[src/rtl/vga_pkg.sv]
// vga_pkg: screen codes shared with the screen selector, PS/2 constants and game-flow defaults
package vga_pkg;
  typedef enum logic [1:0] {
    START    = 2'd0,
    GAME     = 2'd1,
    PLAYER_1 = 2'd2,
    PLAYER_2 = 2'd3
  } screen_e;
  localparam logic [7:0] PS2_BREAK_PREFIX = 8'hF0;
  localparam logic [7:0] PAUSE_KEY = 8'h4D;
  localparam logic [1:0] GUARD_INIT = 2'd3;
endpackage

[src/rtl/screen_fsm_if.sv]
// screen_fsm_if: keyboard/score inputs and screen/game control outputs of the game-flow controller
interface screen_fsm_if;
  import vga_pkg::*;
  logic [15:0] keycode;
  logic [4:0]  p1_score;
  logic [4:0]  p2_score;
  screen_e     screen;
  logic        game_rst;
  logic        game_pause;
  modport master (output keycode, p1_score, p2_score, input screen, game_rst, game_pause);
  modport slave  (input keycode, p1_score, p2_score, output screen, game_rst, game_pause);
endinterface

[src/rtl/screen_fsm_key_event_detect.sv]
// key_event_detect: one-cycle make-code event for CODE; held keys, repeats and break codes are ignored
module key_event_detect
  import vga_pkg::*;
#(
  parameter logic [7:0] CODE = 8'h5A
) (
  input  logic        clk,
  input  logic        rst,
  input  logic [15:0] keycode_i,
  output logic        key_hit_o
);
  logic [15:0] key_prev_q;
  // remember last cycle's code so only a change counts as a new press
  always_ff @(posedge clk or posedge rst)
    if (rst) key_prev_q <= '0;
    else key_prev_q <= keycode_i;
  assign key_hit_o = (keycode_i != key_prev_q) && (keycode_i[15:8] != PS2_BREAK_PREFIX) && (keycode_i[7:0] == CODE);
endmodule

[src/rtl/screen_fsm.sv]
// screen_fsm: START -> GAME -> PLAYER_1/PLAYER_2 -> START flow controller; SCREEN_FSM_PAUSE_EN adds 'P' pause in GAME
module screen_fsm
  import vga_pkg::*;
#(
  parameter int         WIN_SCORE       = 10,
  parameter int         WIN_HOLD_CYCLES = 195_000_000,
  parameter logic [7:0] START_KEY       = 8'h5A,
  parameter logic [7:0] QUIT_KEY        = 8'h76
) (
  input logic         clk,
  input logic         rst,
  screen_fsm_if.slave bus
);
  localparam int HW = (WIN_HOLD_CYCLES > 1) ? $clog2(WIN_HOLD_CYCLES) : 1;
  screen_e state_q, state_d;
  logic game_rst_q, game_rst_d;
  logic pause_q, pause_d;
  logic [1:0] guard_q, guard_d;
  logic [HW-1:0] hold_q, hold_d;
  logic start_hit, quit_hit, win_en, hold_done, p1_win, p2_win;

  key_event_detect #(.CODE(START_KEY)) u_start (.clk(clk), .rst(rst), .keycode_i(bus.keycode), .key_hit_o(start_hit));
  key_event_detect #(.CODE(QUIT_KEY))  u_quit  (.clk(clk), .rst(rst), .keycode_i(bus.keycode), .key_hit_o(quit_hit));

`ifdef SCREEN_FSM_PAUSE_EN
  logic pause_hit;
  key_event_detect #(.CODE(PAUSE_KEY)) u_pause (.clk(clk), .rst(rst), .keycode_i(bus.keycode), .key_hit_o(pause_hit));
`endif

  // wins are ignored until game_rst has flushed stale scores, and while paused
  assign win_en    = (guard_q == 2'd0) && !pause_q;
  assign p1_win    = win_en && (bus.p1_score >= 5'(WIN_SCORE));
  assign p2_win    = win_en && (bus.p2_score >= 5'(WIN_SCORE));
  assign hold_done = hold_q == HW'(WIN_HOLD_CYCLES - 1);

  // state and registered outputs
  always_ff @(posedge clk or posedge rst)
    if (rst) begin
      state_q    <= START;
      game_rst_q <= 1'b0;
      pause_q    <= 1'b0;
      guard_q    <= 2'd0;
      hold_q     <= '0;
    end else begin
      state_q    <= state_d;
      game_rst_q <= game_rst_d;
      pause_q    <= pause_d;
      guard_q    <= guard_d;
      hold_q     <= hold_d;
    end

  // next screen; quit beats a win, and player 1 takes a tie
  always_comb begin
    state_d = START;
    case (state_q)
      START:              state_d = start_hit ? GAME : START;
      GAME:               state_d = quit_hit ? START : p1_win ? PLAYER_1 : p2_win ? PLAYER_2 : GAME;
      PLAYER_1, PLAYER_2: state_d = (start_hit || hold_done) ? START : state_q;
      default:            state_d = START;
    endcase
  end

  // game reset pulse, guard window, win-screen hold timer and pause toggle
  always_comb begin
    game_rst_d = (state_q == START) && (state_d == GAME);
    guard_d    = (state_d != GAME) ? 2'd0 : (state_q != GAME) ? GUARD_INIT : (guard_q == 2'd0) ? 2'd0 : guard_q - 2'd1;
    hold_d     = ((state_q == PLAYER_1 || state_q == PLAYER_2) && state_d == state_q) ? hold_q + HW'(1) : '0;
`ifdef SCREEN_FSM_PAUSE_EN
    pause_d    = (state_q == GAME && state_d == GAME) ? (pause_q ^ pause_hit) : 1'b0;
`else
    pause_d    = 1'b0;
`endif
  end

  assign bus.screen     = state_q;
  assign bus.game_rst   = game_rst_q;
  assign bus.game_pause = pause_q;
endmodule

[src/flat_wrapper.sv]
// flat-port wrapper written by rule: the top's interface ports become plain ports
module screen_fsm_flat import vga_pkg::*;
#(
  parameter int         WIN_SCORE       = 10,
  parameter int         WIN_HOLD_CYCLES = 195_000_000,
  parameter logic [7:0] START_KEY       = 8'h5A,
  parameter logic [7:0] QUIT_KEY        = 8'h76
)
  (clk, rst, bus_keycode, bus_p1_score, bus_p2_score, bus_screen, bus_game_rst, bus_game_pause);
  screen_fsm_if bus_i ();
  input logic clk;
  input logic rst;
  input wire logic [$bits(bus_i.keycode)-1:0] bus_keycode;
  input wire logic [$bits(bus_i.p1_score)-1:0] bus_p1_score;
  input wire logic [$bits(bus_i.p2_score)-1:0] bus_p2_score;
  output wire logic [$bits(bus_i.screen)-1:0] bus_screen;
  output wire logic [$bits(bus_i.game_rst)-1:0] bus_game_rst;
  output wire logic [$bits(bus_i.game_pause)-1:0] bus_game_pause;
  assign bus_i.keycode = bus_keycode;
  assign bus_i.p1_score = bus_p1_score;
  assign bus_i.p2_score = bus_p2_score;
  assign bus_screen = bus_i.screen;
  assign bus_game_rst = bus_i.game_rst;
  assign bus_game_pause = bus_i.game_pause;
  screen_fsm #(.WIN_SCORE(WIN_SCORE), .WIN_HOLD_CYCLES(WIN_HOLD_CYCLES), .START_KEY(START_KEY), .QUIT_KEY(QUIT_KEY)) u_core (.clk(clk), .rst(rst), .bus(bus_i));
endmodule
[config.mk]
export PLATFORM = ihp-sg13g2
export DESIGN_NAME = screen_fsm_flat
export DESIGN_NICKNAME = d
export VERILOG_FILES = /design/src/rtl/vga_pkg.sv /design/src/rtl/screen_fsm_if.sv /design/src/rtl/screen_fsm_key_event_detect.sv /design/src/rtl/screen_fsm.sv /design/src/flat_wrapper.sv
export SDC_FILE = /design/constraint.sdc
export NUM_CORES = 1
export LEC_CHECK = 0
export BUFFER_PORTS_ARGS = -buffer_cell sg13g2_buf_4
export CAP_MARGIN = 20
export CORE_UTILIZATION = 35
export CTS_BUF_LIST = sg13g2_buf_4 sg13g2_buf_8 sg13g2_buf_16
export CTS_CLUSTER_SIZE = 5
export DETAILED_ROUTE_END_ITERATION = 7
export HOLD_SLACK_MARGIN = 0.15
export PLACE_DENSITY = 0.57
export SLEW_MARGIN = 20
export SYNTH_ARGS = -nofsm -noshare
export SYNTH_HDL_FRONTEND = slang
export SYNTH_SLANG_ARGS = --single-unit
export TNS_END_PERCENT = 20
[constraint.sdc]
create_clock -name clk -period 1.17 [get_ports clk]
set_input_delay 0.0585 -clock clk [delete_from_list [all_inputs] [get_ports clk]]
set_output_delay 0.0585 -clock clk [all_outputs]
set_load 0.01 [all_outputs]
==> results of run 1 <==
[through the flow]
step,setup WS [ns],hold WS [ns],instance area (um^2)
6_report,-0.0976,0.164,5830
5_1_grt,-0.181,0.169,5830
4_1_cts,-0.0782,0.163,5670
3_5_place_dp,-0.111,0.164,5120
3_3_place_gp,-0.102,0.164,5120
2_1_floorplan,-0.000133,0.0907,4160
[area by class of cell]
| class | instances | area, um^2 |
|---|---|---|
| clock buffer | 9 | 131 |
| multi-input combinational | 152 | 1800 |
| inverter | 12 | 65.3 |
| sequential | 49 | 2410 |
| timing repair buffer | 127 | 1380 |
| tie | 1 | 7.26 |
| fill | 656 | 5650 |
| clock inverter | 7 | 38.1 |
[cell usage after synthesis (4+ instances only)]
library cell and instances:
dfrbpq_1 49, xor2_1 29, nor2_1 27, nand2_1 14, inv_1 12, xnor2_1 12, nand3_1 11, nor4_1 10
o21ai_1 8, nand4_1 7, and2_1 5, nor3_1 5, nand2b_1 4
[power breakdown]
part           internal, W  switching (W)  total [W]
clock             0.000301       0.000374   0.000676
sequential         0.00247      0.0000547    0.00253
combinational     0.000355       0.000305   0.000660
total              0.00313       0.000734    0.00386
[worst max-delay path, delay by kind of cell (launching register included)]
| family | cells | cell delay, ns |
|---|---|---|
| DFF | 1 | 0.20 |
| and+or+nand+nor | 5 | 0.70 |
| buffers and inverters | 1 | 0.14 |
| xor gates and xnor gates | 1 | 0.11 |
[layer usage]
metal   GRT usage  up-vias  share of wire
Metal1          -     1046              -
Metal5          0        -              0
Metal2      0.131      786           0.55
Metal4          0        0         0.0051
Metal3     0.0799       10           0.44
[final timing paths]
check | startpoint | to
min in group asynchronous | rst | u_core.hold_q[21]
worst min register to register | u_core.guard_q[0] | u_core.guard_q[1]
worst max register to register | u_core.hold_q[9] | u_core.hold_q[24]
worst max-delay path | u_core.hold_q[9] | u_core.hold_q[24]
max in group asynchronous | rst | u_core.hold_q[15]
worst min-delay path | bus_p2_score[4] | u_core.bus.screen[1]
[state kept, by name (all words and copies together), names as in the netlist]
register and flops:
u_core.u_start.key_prev_q 16, u_core.bus.screen 2, u_core.guard_q 2, u_core.bus.game_rst 1, u_core.hold_q 28
[logic make-up after synthesis]
group                  share of synthesized area
AO/OA/AOI/OAI                             0.0249
flip-flops                                 0.578
buffers and inverters                     0.0279
AND/OR/NAND/NOR                            0.224
XOR/XNOR                                   0.143
other                                    0.00175
[timing repair]
item,4_1_cts,5_1_grt
pin swaps,10,31
setup buffers,5,4
endpoints found under the hold margin,16,0
endpoints found under the setup margin,31,33
resized for setup,14,32
hold buffers,16,0
==> flow_metrics.py, run 1 <==
metrics = {
    "yosys": {
        "yosysSeqAreaShare": 0.578,
        "netlist.area_leader.share": 0.578,
        "synth_flop_cell": "dfrbpq_1",
        "ys_types": 28,
        "synth_area_per_cell_um2": 19.1,
        "syn_nets": 246,
        "yosysWarnings": 1,
        "yosysTopAreaCell": "dfrbpq_1",
        "syn_inst": 218,
        "syn-cell-area_mm2": 0.00415,
        "ys_ff_latch": 49,
        "synthTopCellsByArea": "dfrbpq_1 58%, xor2_1 10%, nor2_1 4.7%",
    },
    "setup_path": {
        "path_max_fanout": 4,
        "crit_path_cell_trace": "nand3_1 > or3_2 > nor4_2 > buf_2 > nand2_2 > xor2_1 > nor2_2",
        "critical-path-max-stage-delay_ns": 0.23,
        "ff2ff_setup_slack_ns": -0.1,
        "arrival_ns": 1.38,
        "crit_slowest_cell": "nor4_2",
        "startpoint_type": "register",
        "crit_required_ns": 1.29,
        "ff2ff_path_depth": 7,
        "end_kind": "register",
        "crit_type": "register to register",
    },
    "clock_network": {
        "cts.sinks": 49,
        "cts_root_buffer": "buf_4",
        "htreeDepth": 3,
        "cts_tree": "done",
        "clk_latency_ns": 0.23,
        "cts.clk_slew.worst_paths_ns": 0.05,
        "clock_path_buffers": 2,
        "numCtsBuffers": 9,
    },
    "drt": {
        "dr.pass1.iters": 4,
        "wl_metal2_um": 4040,
        "wl_per_cell_um": 20.4,
        "route.metal3.wl_um": 3200,
        "dr_wl_metal4_um": 37,
        "dr_total_vias": 1842,
        "viasPerCell": 5.16,
        "drtIter0Drc": 61,
        "drt-total-wl_um": 7280,
        "drc": 0,
        "detail-route-antenna-nets": 0,
    },
    "place": {
        "gp_congestion": 0.526,
        "hpwlAfterDp_um": 5460,
        "io_buffers": 28,
        "dp.cells": 317,
    },
    "final_layout": {
        "num-nets-final": 380,
        "drive_gt1_frac": 0.272,
        "mostFrequentLayoutCell": "buf_1",
        "final_cell_mix": "67 x buf_1, 44 x dfrbpq_1, 39 x buf_4, 29 x xor2_1, 21 x nor2_2",
        "stdcell_count": 357,
        "diodes": 0,
        "area_growth_pct": 40.3,
        "fin_util": 0.508,
    },
    "sta": {
        "drv_fanout": 0,
        "finalSetupTns_ns": -1.86,
        "min_period_over_period": 1.08,
        "finalCriticalPeriod_ns": 1.27,
        "hold_viol_final": 0,
        "rsz0062_at_grt": "true",
        "slew_viol_final": 0,
        "setup_violations": 27,
        "worst_slew_pin_slew_ns": 0.226,
        "final.setup.worst_slack_ns": -0.0976,
        "fmax_mhz": 789,
        "finClkSkew_ns": 0.00432,
        "relSlewSlack": 0.910,
    },
    "floorplan": {
        "row_count": 28,
        "dieArea_mm2": 0.0207,
        "start_util": 0.362,
        "core-area_mm2": 0.0115,
        "die_w_um": 144,
        "boundaryPins": 32,
        "taps": 0,
        "fp.dieH_um": 144,
    },
    "global_route": {
        "grt_use_total": 0.0514,
        "antenna_found_initial": 0,
        "grt_max_degree": 9,
        "grt_pass1_vias": 1957,
        "grt_pass1_wl_um": 11700,
        "grt_remaining_overflow": 0,
    },
    "power": {
        "ir_worst_vdd_uv": 8280,
        "p_leak_nw": 388,
        "power.density_mw_per_mm2": 662,
        "power_w": 0.00386,
    },
    "job": {
        "drv_cap": 0,
    },
    "worst_hold_path": {
        "hold_depth": 5,
        "min_path_type": "input pin to register",
    },
    "status": {
        "status": "finished, violations left",
        "violations": "setup timing",
    },
}
(Power assumes the default switching activity.)
==> run 2: changes to the inputs <==
--- a/config.mk
+++ b/config.mk
@@ -17,4 +17,4 @@
 export SYNTH_ARGS = -nofsm -noshare
 export SYNTH_HDL_FRONTEND = slang
 export SYNTH_SLANG_ARGS = --single-unit
-export TNS_END_PERCENT = 20
+export TNS_END_PERCENT = 50
==> flow_metrics.py, run 2 (synthesis results as in run 1) <==
metrics = {
    "status": {
        "status": "finished, violations left",
        "violations": "setup timing",
    },
    "final_layout": {
        "area_growth_pct": 40.1,
        "fin_util": 0.507,
        "top_register": "u_core.hold_q",
        "n_fill_cell": 657,
        "num-nets-final": 380,
        "mostFrequentLayoutCell": "buf_1",
        "top_regs": "u_core.hold_q: 28 flops, u_core.u_start.key_prev_q: 16 flops",
        "final_cell_mix": "68 x buf_1, 44 x dfrbpq_1, 40 x buf_4, 29 x xor2_1, 21 x nor2_2",
        "drive_gt1_frac": 0.263,
        "multi_input_area_mm2": 0.00178,
        "largest_reg_flops": 28,
        "seqCellArea_mm2": 0.00241,
        "diodes": 0,
    },
    "clock_network": {
        "htreeDepth": 3,
        "cts.clk_slew.worst_paths_ns": 0.05,
        "cts.sinks": 49,
        "numCtsBuffers": 9,
        "cts_tree": "done",
        "clk_latency_ns": 0.23,
        "cts_root_buffer": "buf_4",
        "clock_path_buffers": 2,
    },
    "global_route": {
        "grt_pass1_wl_um": 11700,
        "grt_use_total": 0.0516,
        "grt_max_degree": 9,
        "grt_remaining_overflow": 0,
        "antenna_found_initial": 0,
        "grt_pass1_vias": 1953,
    },
    "sta": {
        "fin_hold_ws_ns": 0.164,
        "final.setup.worst_slack_ns": -0.0798,
        "setup_violations": 27,
        "min_period_over_period": 1.07,
        "finClkSkew_ns": 0.00435,
        "finalCriticalPeriod_ns": 1.25,
        "slew_viol_final": 0,
        "drv_fanout": 0,
        "rsz0062_at_grt": "true",
        "relSlewSlack": 0.909,
        "hold_viol_final": 0,
        "finalSetupTns_ns": -1.44,
        "fmax_mhz": 800,
        "worst_slew_pin_slew_ns": 0.228,
    },
    "drt": {
        "drtIter0Drc": 67,
        "detail-route-antenna-nets": 0,
        "drt-total-wl_um": 7290,
        "dr_total_vias": 1829,
        "viasPerCell": 5.12,
        "route.metal3.wl_um": 3200,
        "wl_per_cell_um": 20.4,
        "dr_wl_metal4_um": 81,
        "dr.pass1.iters": 4,
        "wl_metal2_um": 4010,
        "drc": 0,
    },
    "setup_path": {
        "path_max_fanout": 4,
        "cp_num_buf_inv": 1,
        "crit_required_ns": 1.29,
        "arrival_ns": 1.37,
        "critical-path-max-stage-delay_ns": 0.23,
        "crit_path_cell_trace": "nand3_1 > or3_2 > nor4_2 > buf_2 > nand2_2 > xor2_1 > nor2_2",
        "critPathTopFamily": "simple AND/OR/NAND/NOR gates",
        "end_kind": "register",
        "crit_slowest_cell": "nor4_2",
        "startpoint_type": "register",
        "crit_type": "register to register",
    },
    "power": {
        "ir_worst_vdd_uv": 8270,
        "power_w": 0.00386,
        "p_leak_nw": 389,
        "power.density_mw_per_mm2": 663,
    },
    "place": {
        "gp_congestion": 0.526,
        "hpwlAfterDp_um": 5460,
        "dp_slack_ns": -0.111,
        "io_buffers": 28,
    },
    "job": {
        "drv_cap": 0,
    },
    "floorplan": {
        "core-area_mm2": 0.0115,
        "row_count": 28,
        "dieArea_mm2": 0.0207,
        "die_w_um": 144,
        "start_util": 0.362,
        "boundaryPins": 32,
        "taps": 0,
        "fp.dieH_um": 144,
    },
    "worst_hold_path": {
        "min_path_type": "input pin to register",
    },
}
[run 2: cell count changes in the layout (fill, tap and decap cells not counted)]
cell and change:
buf_2 -2, nor4_2 -1, nor4_1 +1, nand2_1 +1, nand2_2 -1, buf_1 +1, buf_4 +1
[run 2: layer usage]
layer   vias to the layer above  GRT usage  share of wire
Metal2                      771      0.132           0.55
Metal5                        -          0              0
Metal1                     1043          -              -
Metal3                       15     0.0802           0.44
Metal4                        0          0          0.011
[run 2: timing repair]
action / in CTS / in global routing
endpoints found under the setup margin: 31 / 33
gates resized for setup: 19 / 24
setup buffers: 6 / 3
pin swaps: 12 / 27
endpoints found under the hold margin: 16 / 0
hold buffers: 16 / 0
[run 2: worst min-delay path, stage by stage]
cell,delay (ns)
buf_4,0.05
nor2b_1,0.07
nor3_1,0.05
o21ai_1,0.09
o21ai_1,0.05
[run 2: report_power, final]
group	switching [W]	internal [W]
logic	0.000306	0.000352
registers	0.0000536	0.00247
clock network	0.000375	0.000301
total	0.000734	0.00313
[run 2: area by class of cell]
cell class | instances | share of cell area
sequential | 49 | 0.414
multi-input combinational | 152 | 0.306
inverter | 12 | 0.0112
tie | 1 | 0.00125
clock buffer | 9 | 0.0224
clock inverter | 7 | 0.00655
timing repair buffer | 127 | 0.238
[run 2: per-stage QoR]
step / cell area, um^2 / cells
finish: 5820 / 357
global route: 5820 / 357
CTS: 5700 / 355
detailed placement: 5120 / 317
global placement: 5120 / 317
floorplan: 4160 / 218
[run 2: path summary, 6_finish.rpt]
path / from / to / slack, ns / cells past startpoint
max: u_core.hold_q[10] / u_core.hold_q[24] / -0.08 / 7
min: bus_p2_score[4] / u_core.bus.screen[1] / 0.16 / 5
max reg2reg: u_core.hold_q[10] / u_core.hold_q[24] / -0.08 / 7
min reg2reg: u_core.guard_q[0] / u_core.guard_q[1] / 0.34 / 2
max in group asynchronous: rst / u_core.hold_q[14] / 0.76 / 4
min in group asynchronous: rst / u_core.hold_q[21] / 0.19 / 3
==> run 3: changes to the inputs <==
==> constraint.sdc (replaced) <==
create_clock -name clk -period 1.17 [get_ports clk]
set_input_delay 0.117 -clock clk [delete_from_list [all_inputs] [get_ports clk]]
set_output_delay 0.117 -clock clk [all_outputs]
set_load 0.01 [all_outputs]
==> flow_metrics.py, run 3 (synthesis results as in run 1) <==
metrics = {
    "status": {
        "status": "finished, violations left",
        "violations": "setup timing",
    },
    "drt": {
        "drc": 0,
        "wl_per_cell_um": 20.5,
        "dr_total_vias": 1800,
        "viasPerCell": 5.10,
        "dr.pass1.iters": 4,
        "detail-route-antenna-nets": 0,
        "drt-total-wl_um": 7240,
        "drtIter0Drc": 66,
    },
    "power": {
        "power_frac_clock": 0.180,
        "swShare": 0.185,
        "seq_power_share": 0.670,
        "intPower_w": 0.00307,
        "ir_worst_vdd_uv": 5730,
        "p_sw_w": 0.000699,
        "p_leak_nw": 394,
        "power.density_mw_per_mm2": 663,
        "pwr-share-comb": 0.150,
    },
    "final_layout": {
        "top_regs": "u_core.hold_q: 28 flops, u_core.u_start.key_prev_q: 16 flops",
        "mostFrequentLayoutCell": "buf_1",
        "drive_gt1_frac": 0.204,
        "diodes": 0,
        "final_cell_mix": "70 x buf_1, 47 x dfrbpq_1, 39 x buf_4, 29 x xor2_1, 22 x nor2_1",
        "final_area_mm2": 0.00569,
        "area_growth_pct": 36.9,
        "largest_reg_flops": 28,
        "top_register": "u_core.hold_q",
        "num-nets-final": 376,
    },
    "clock_network": {
        "clock_path_buffers": 2,
        "cts.sinks": 49,
        "numCtsBuffers": 9,
        "cts_tree": "done",
        "cts.clk_slew.worst_paths_ns": 0.05,
        "clk_latency_ns": 0.23,
        "htreeDepth": 3,
        "cts_root_buffer": "buf_4",
    },
    "setup_path": {
        "critical-path-max-stage-delay_ns": 0.23,
        "ff2ff_setup_slack_ns": -0.16,
        "crit_slowest_cell": "nand4_1",
        "crit_type": "register to register",
        "startpoint_type": "register",
        "crit_required_ns": 1.28,
        "arrival_ns": 1.44,
        "path_max_fanout": 8,
        "crit_path_cell_trace": "xor2_1 > nor4_2 > nand4_1 > and3_1 > or2_2 > buf_4 > nor2_1",
        "r2r_end": "u_core.hold_q[13]",
        "regToRegStartpoint": "u_core.u_start.key_prev_q[2]",
        "ff2ff_path_depth": 7,
        "end_kind": "register",
    },
    "place": {
        "place_area_mm2": 0.00508,
        "gp_congestion": 0.533,
        "io_buffers": 28,
        "hpwlAfterDp_um": 5390,
        "dp_slack_ns": -0.167,
    },
    "sta": {
        "hold_viol_final": 0,
        "min_period_over_period": 1.14,
        "relSlewSlack": 0.893,
        "finalCriticalPeriod_ns": 1.33,
        "worst_slew_pin_slew_ns": 0.268,
        "fmax_mhz": 750,
        "drv_fanout": 0,
        "setup_violations": 33,
        "slew_viol_final": 0,
        "fin_hold_ws_ns": 0.201,
        "final.setup.worst_slack_ns": -0.164,
        "rsz0062_at_grt": "true",
        "finClkSkew_ns": 0.00524,
    },
    "worst_hold_path": {
        "hold_depth": 5,
        "min_path_type": "input pin to register",
        "hp-start": "bus_p2_score[4]",
        "hold_end": "u_core.bus.screen[1]",
    },
    "global_route": {
        "grt_pass1_vias": 2037,
        "grt_remaining_overflow": 0,
        "antenna_found_initial": 0,
        "grt_max_degree": 9,
        "grt_use_total": 0.0525,
        "grt_pass1_wl_um": 12200,
    },
    "job": {
        "drv_cap": 0,
    },
    "floorplan": {
        "dieArea_mm2": 0.0207,
        "start_util": 0.362,
        "row_count": 28,
        "boundaryPins": 32,
        "fp.dieH_um": 144,
        "die_w_um": 144,
        "core-area_mm2": 0.0115,
        "taps": 0,
    },
}
[run 3: stage by stage]
stage / power [W] / setup TNS (ns) / cells / util
2_1_floorplan: 0.00282 / -0.00117 / 218 / -
3_3_place_gp: 0.00305 / -2.96 / 316 / 0.442
3_5_place_dp: 0.00306 / -3.91 / 316 / 0.442
4_1_cts: 0.00380 / -2.36 / 352 / 0.493
5_1_grt: 0.00393 / -6.45 / 353 / 0.495
6_report: 0.00377 / -4.33 / 353 / 0.495
[run 3: cell type report]
| cell class | instances | area [um^2] |
|---|---|---|
| clock buffer | 9 | 131 |
| clock inverter | 7 | 38.1 |
| fill | 667 | 5790 |
| inverter | 12 | 67.1 |
| multi-input combinational | 152 | 1750 |
| sequential | 49 | 2400 |
| tie | 1 | 7.26 |
| timing repair buffer | 123 | 1290 |
[run 3: power groups by stage]
stage	Clock [W]	Sequential, W	Combinational (W)
5_1_grt	0.000763	0.00253	0.000637
3_3_place_gp	0	0.00255	0.000496
3_5_place_dp	0	0.00256	0.000503
6_report	0.000679	0.00253	0.000565
4_1_cts	0.000704	0.00253	0.000571
2_1_floorplan	0	0.00258	0.000239
[run 3: per-layer routing]
layer / up-vias / wire length [um] / global-route usage
Metal1: 1034 / - / -
Metal2: 754 / 4070 / 0.135
Metal5: - / 0 / 0
Metal4: 0 / 58 / 0
Metal3: 12 / 3100 / 0.0811
[run 3: how the worst max path moves through the flow]
stage                                  startpoint                end  slack (ns)  cells after the start
global placement                   bus_keycode[4]  u_core.hold_q[17]       -0.12                      8
global route         u_core.u_start.key_prev_q[4]  u_core.hold_q[17]       -0.23                      7
floorplan                        u_core.hold_q[8]  u_core.hold_q[25]      -0.001                      6
CTS                 u_core.u_start.key_prev_q[12]  u_core.hold_q[13]       -0.11                      7
finish               u_core.u_start.key_prev_q[2]  u_core.hold_q[13]       -0.16                      7
detailed placement                 bus_keycode[7]  u_core.hold_q[23]       -0.17                      8
[run 3: worst max-delay path, delay by kind of cell (launching register included)]
family                 cells  cell delay (ns)
AND/OR/NAND/NOR            5             0.79
buffers and inverters      1             0.12
flip-flops                 1             0.18
XOR/XNOR                   1             0.12
[run 3: what timing repair did]
| item | 4_1_cts | 5_1_grt |
|---|---|---|
| gates resized for setup | 20 | 3 |
| endpoints found under the hold margin | 17 | 0 |
| hold buffers | 17 | 0 |
| endpoints found under the setup margin | 32 | 33 |
| pin swaps | 13 | 8 |
| setup buffers | 3 | 1 |
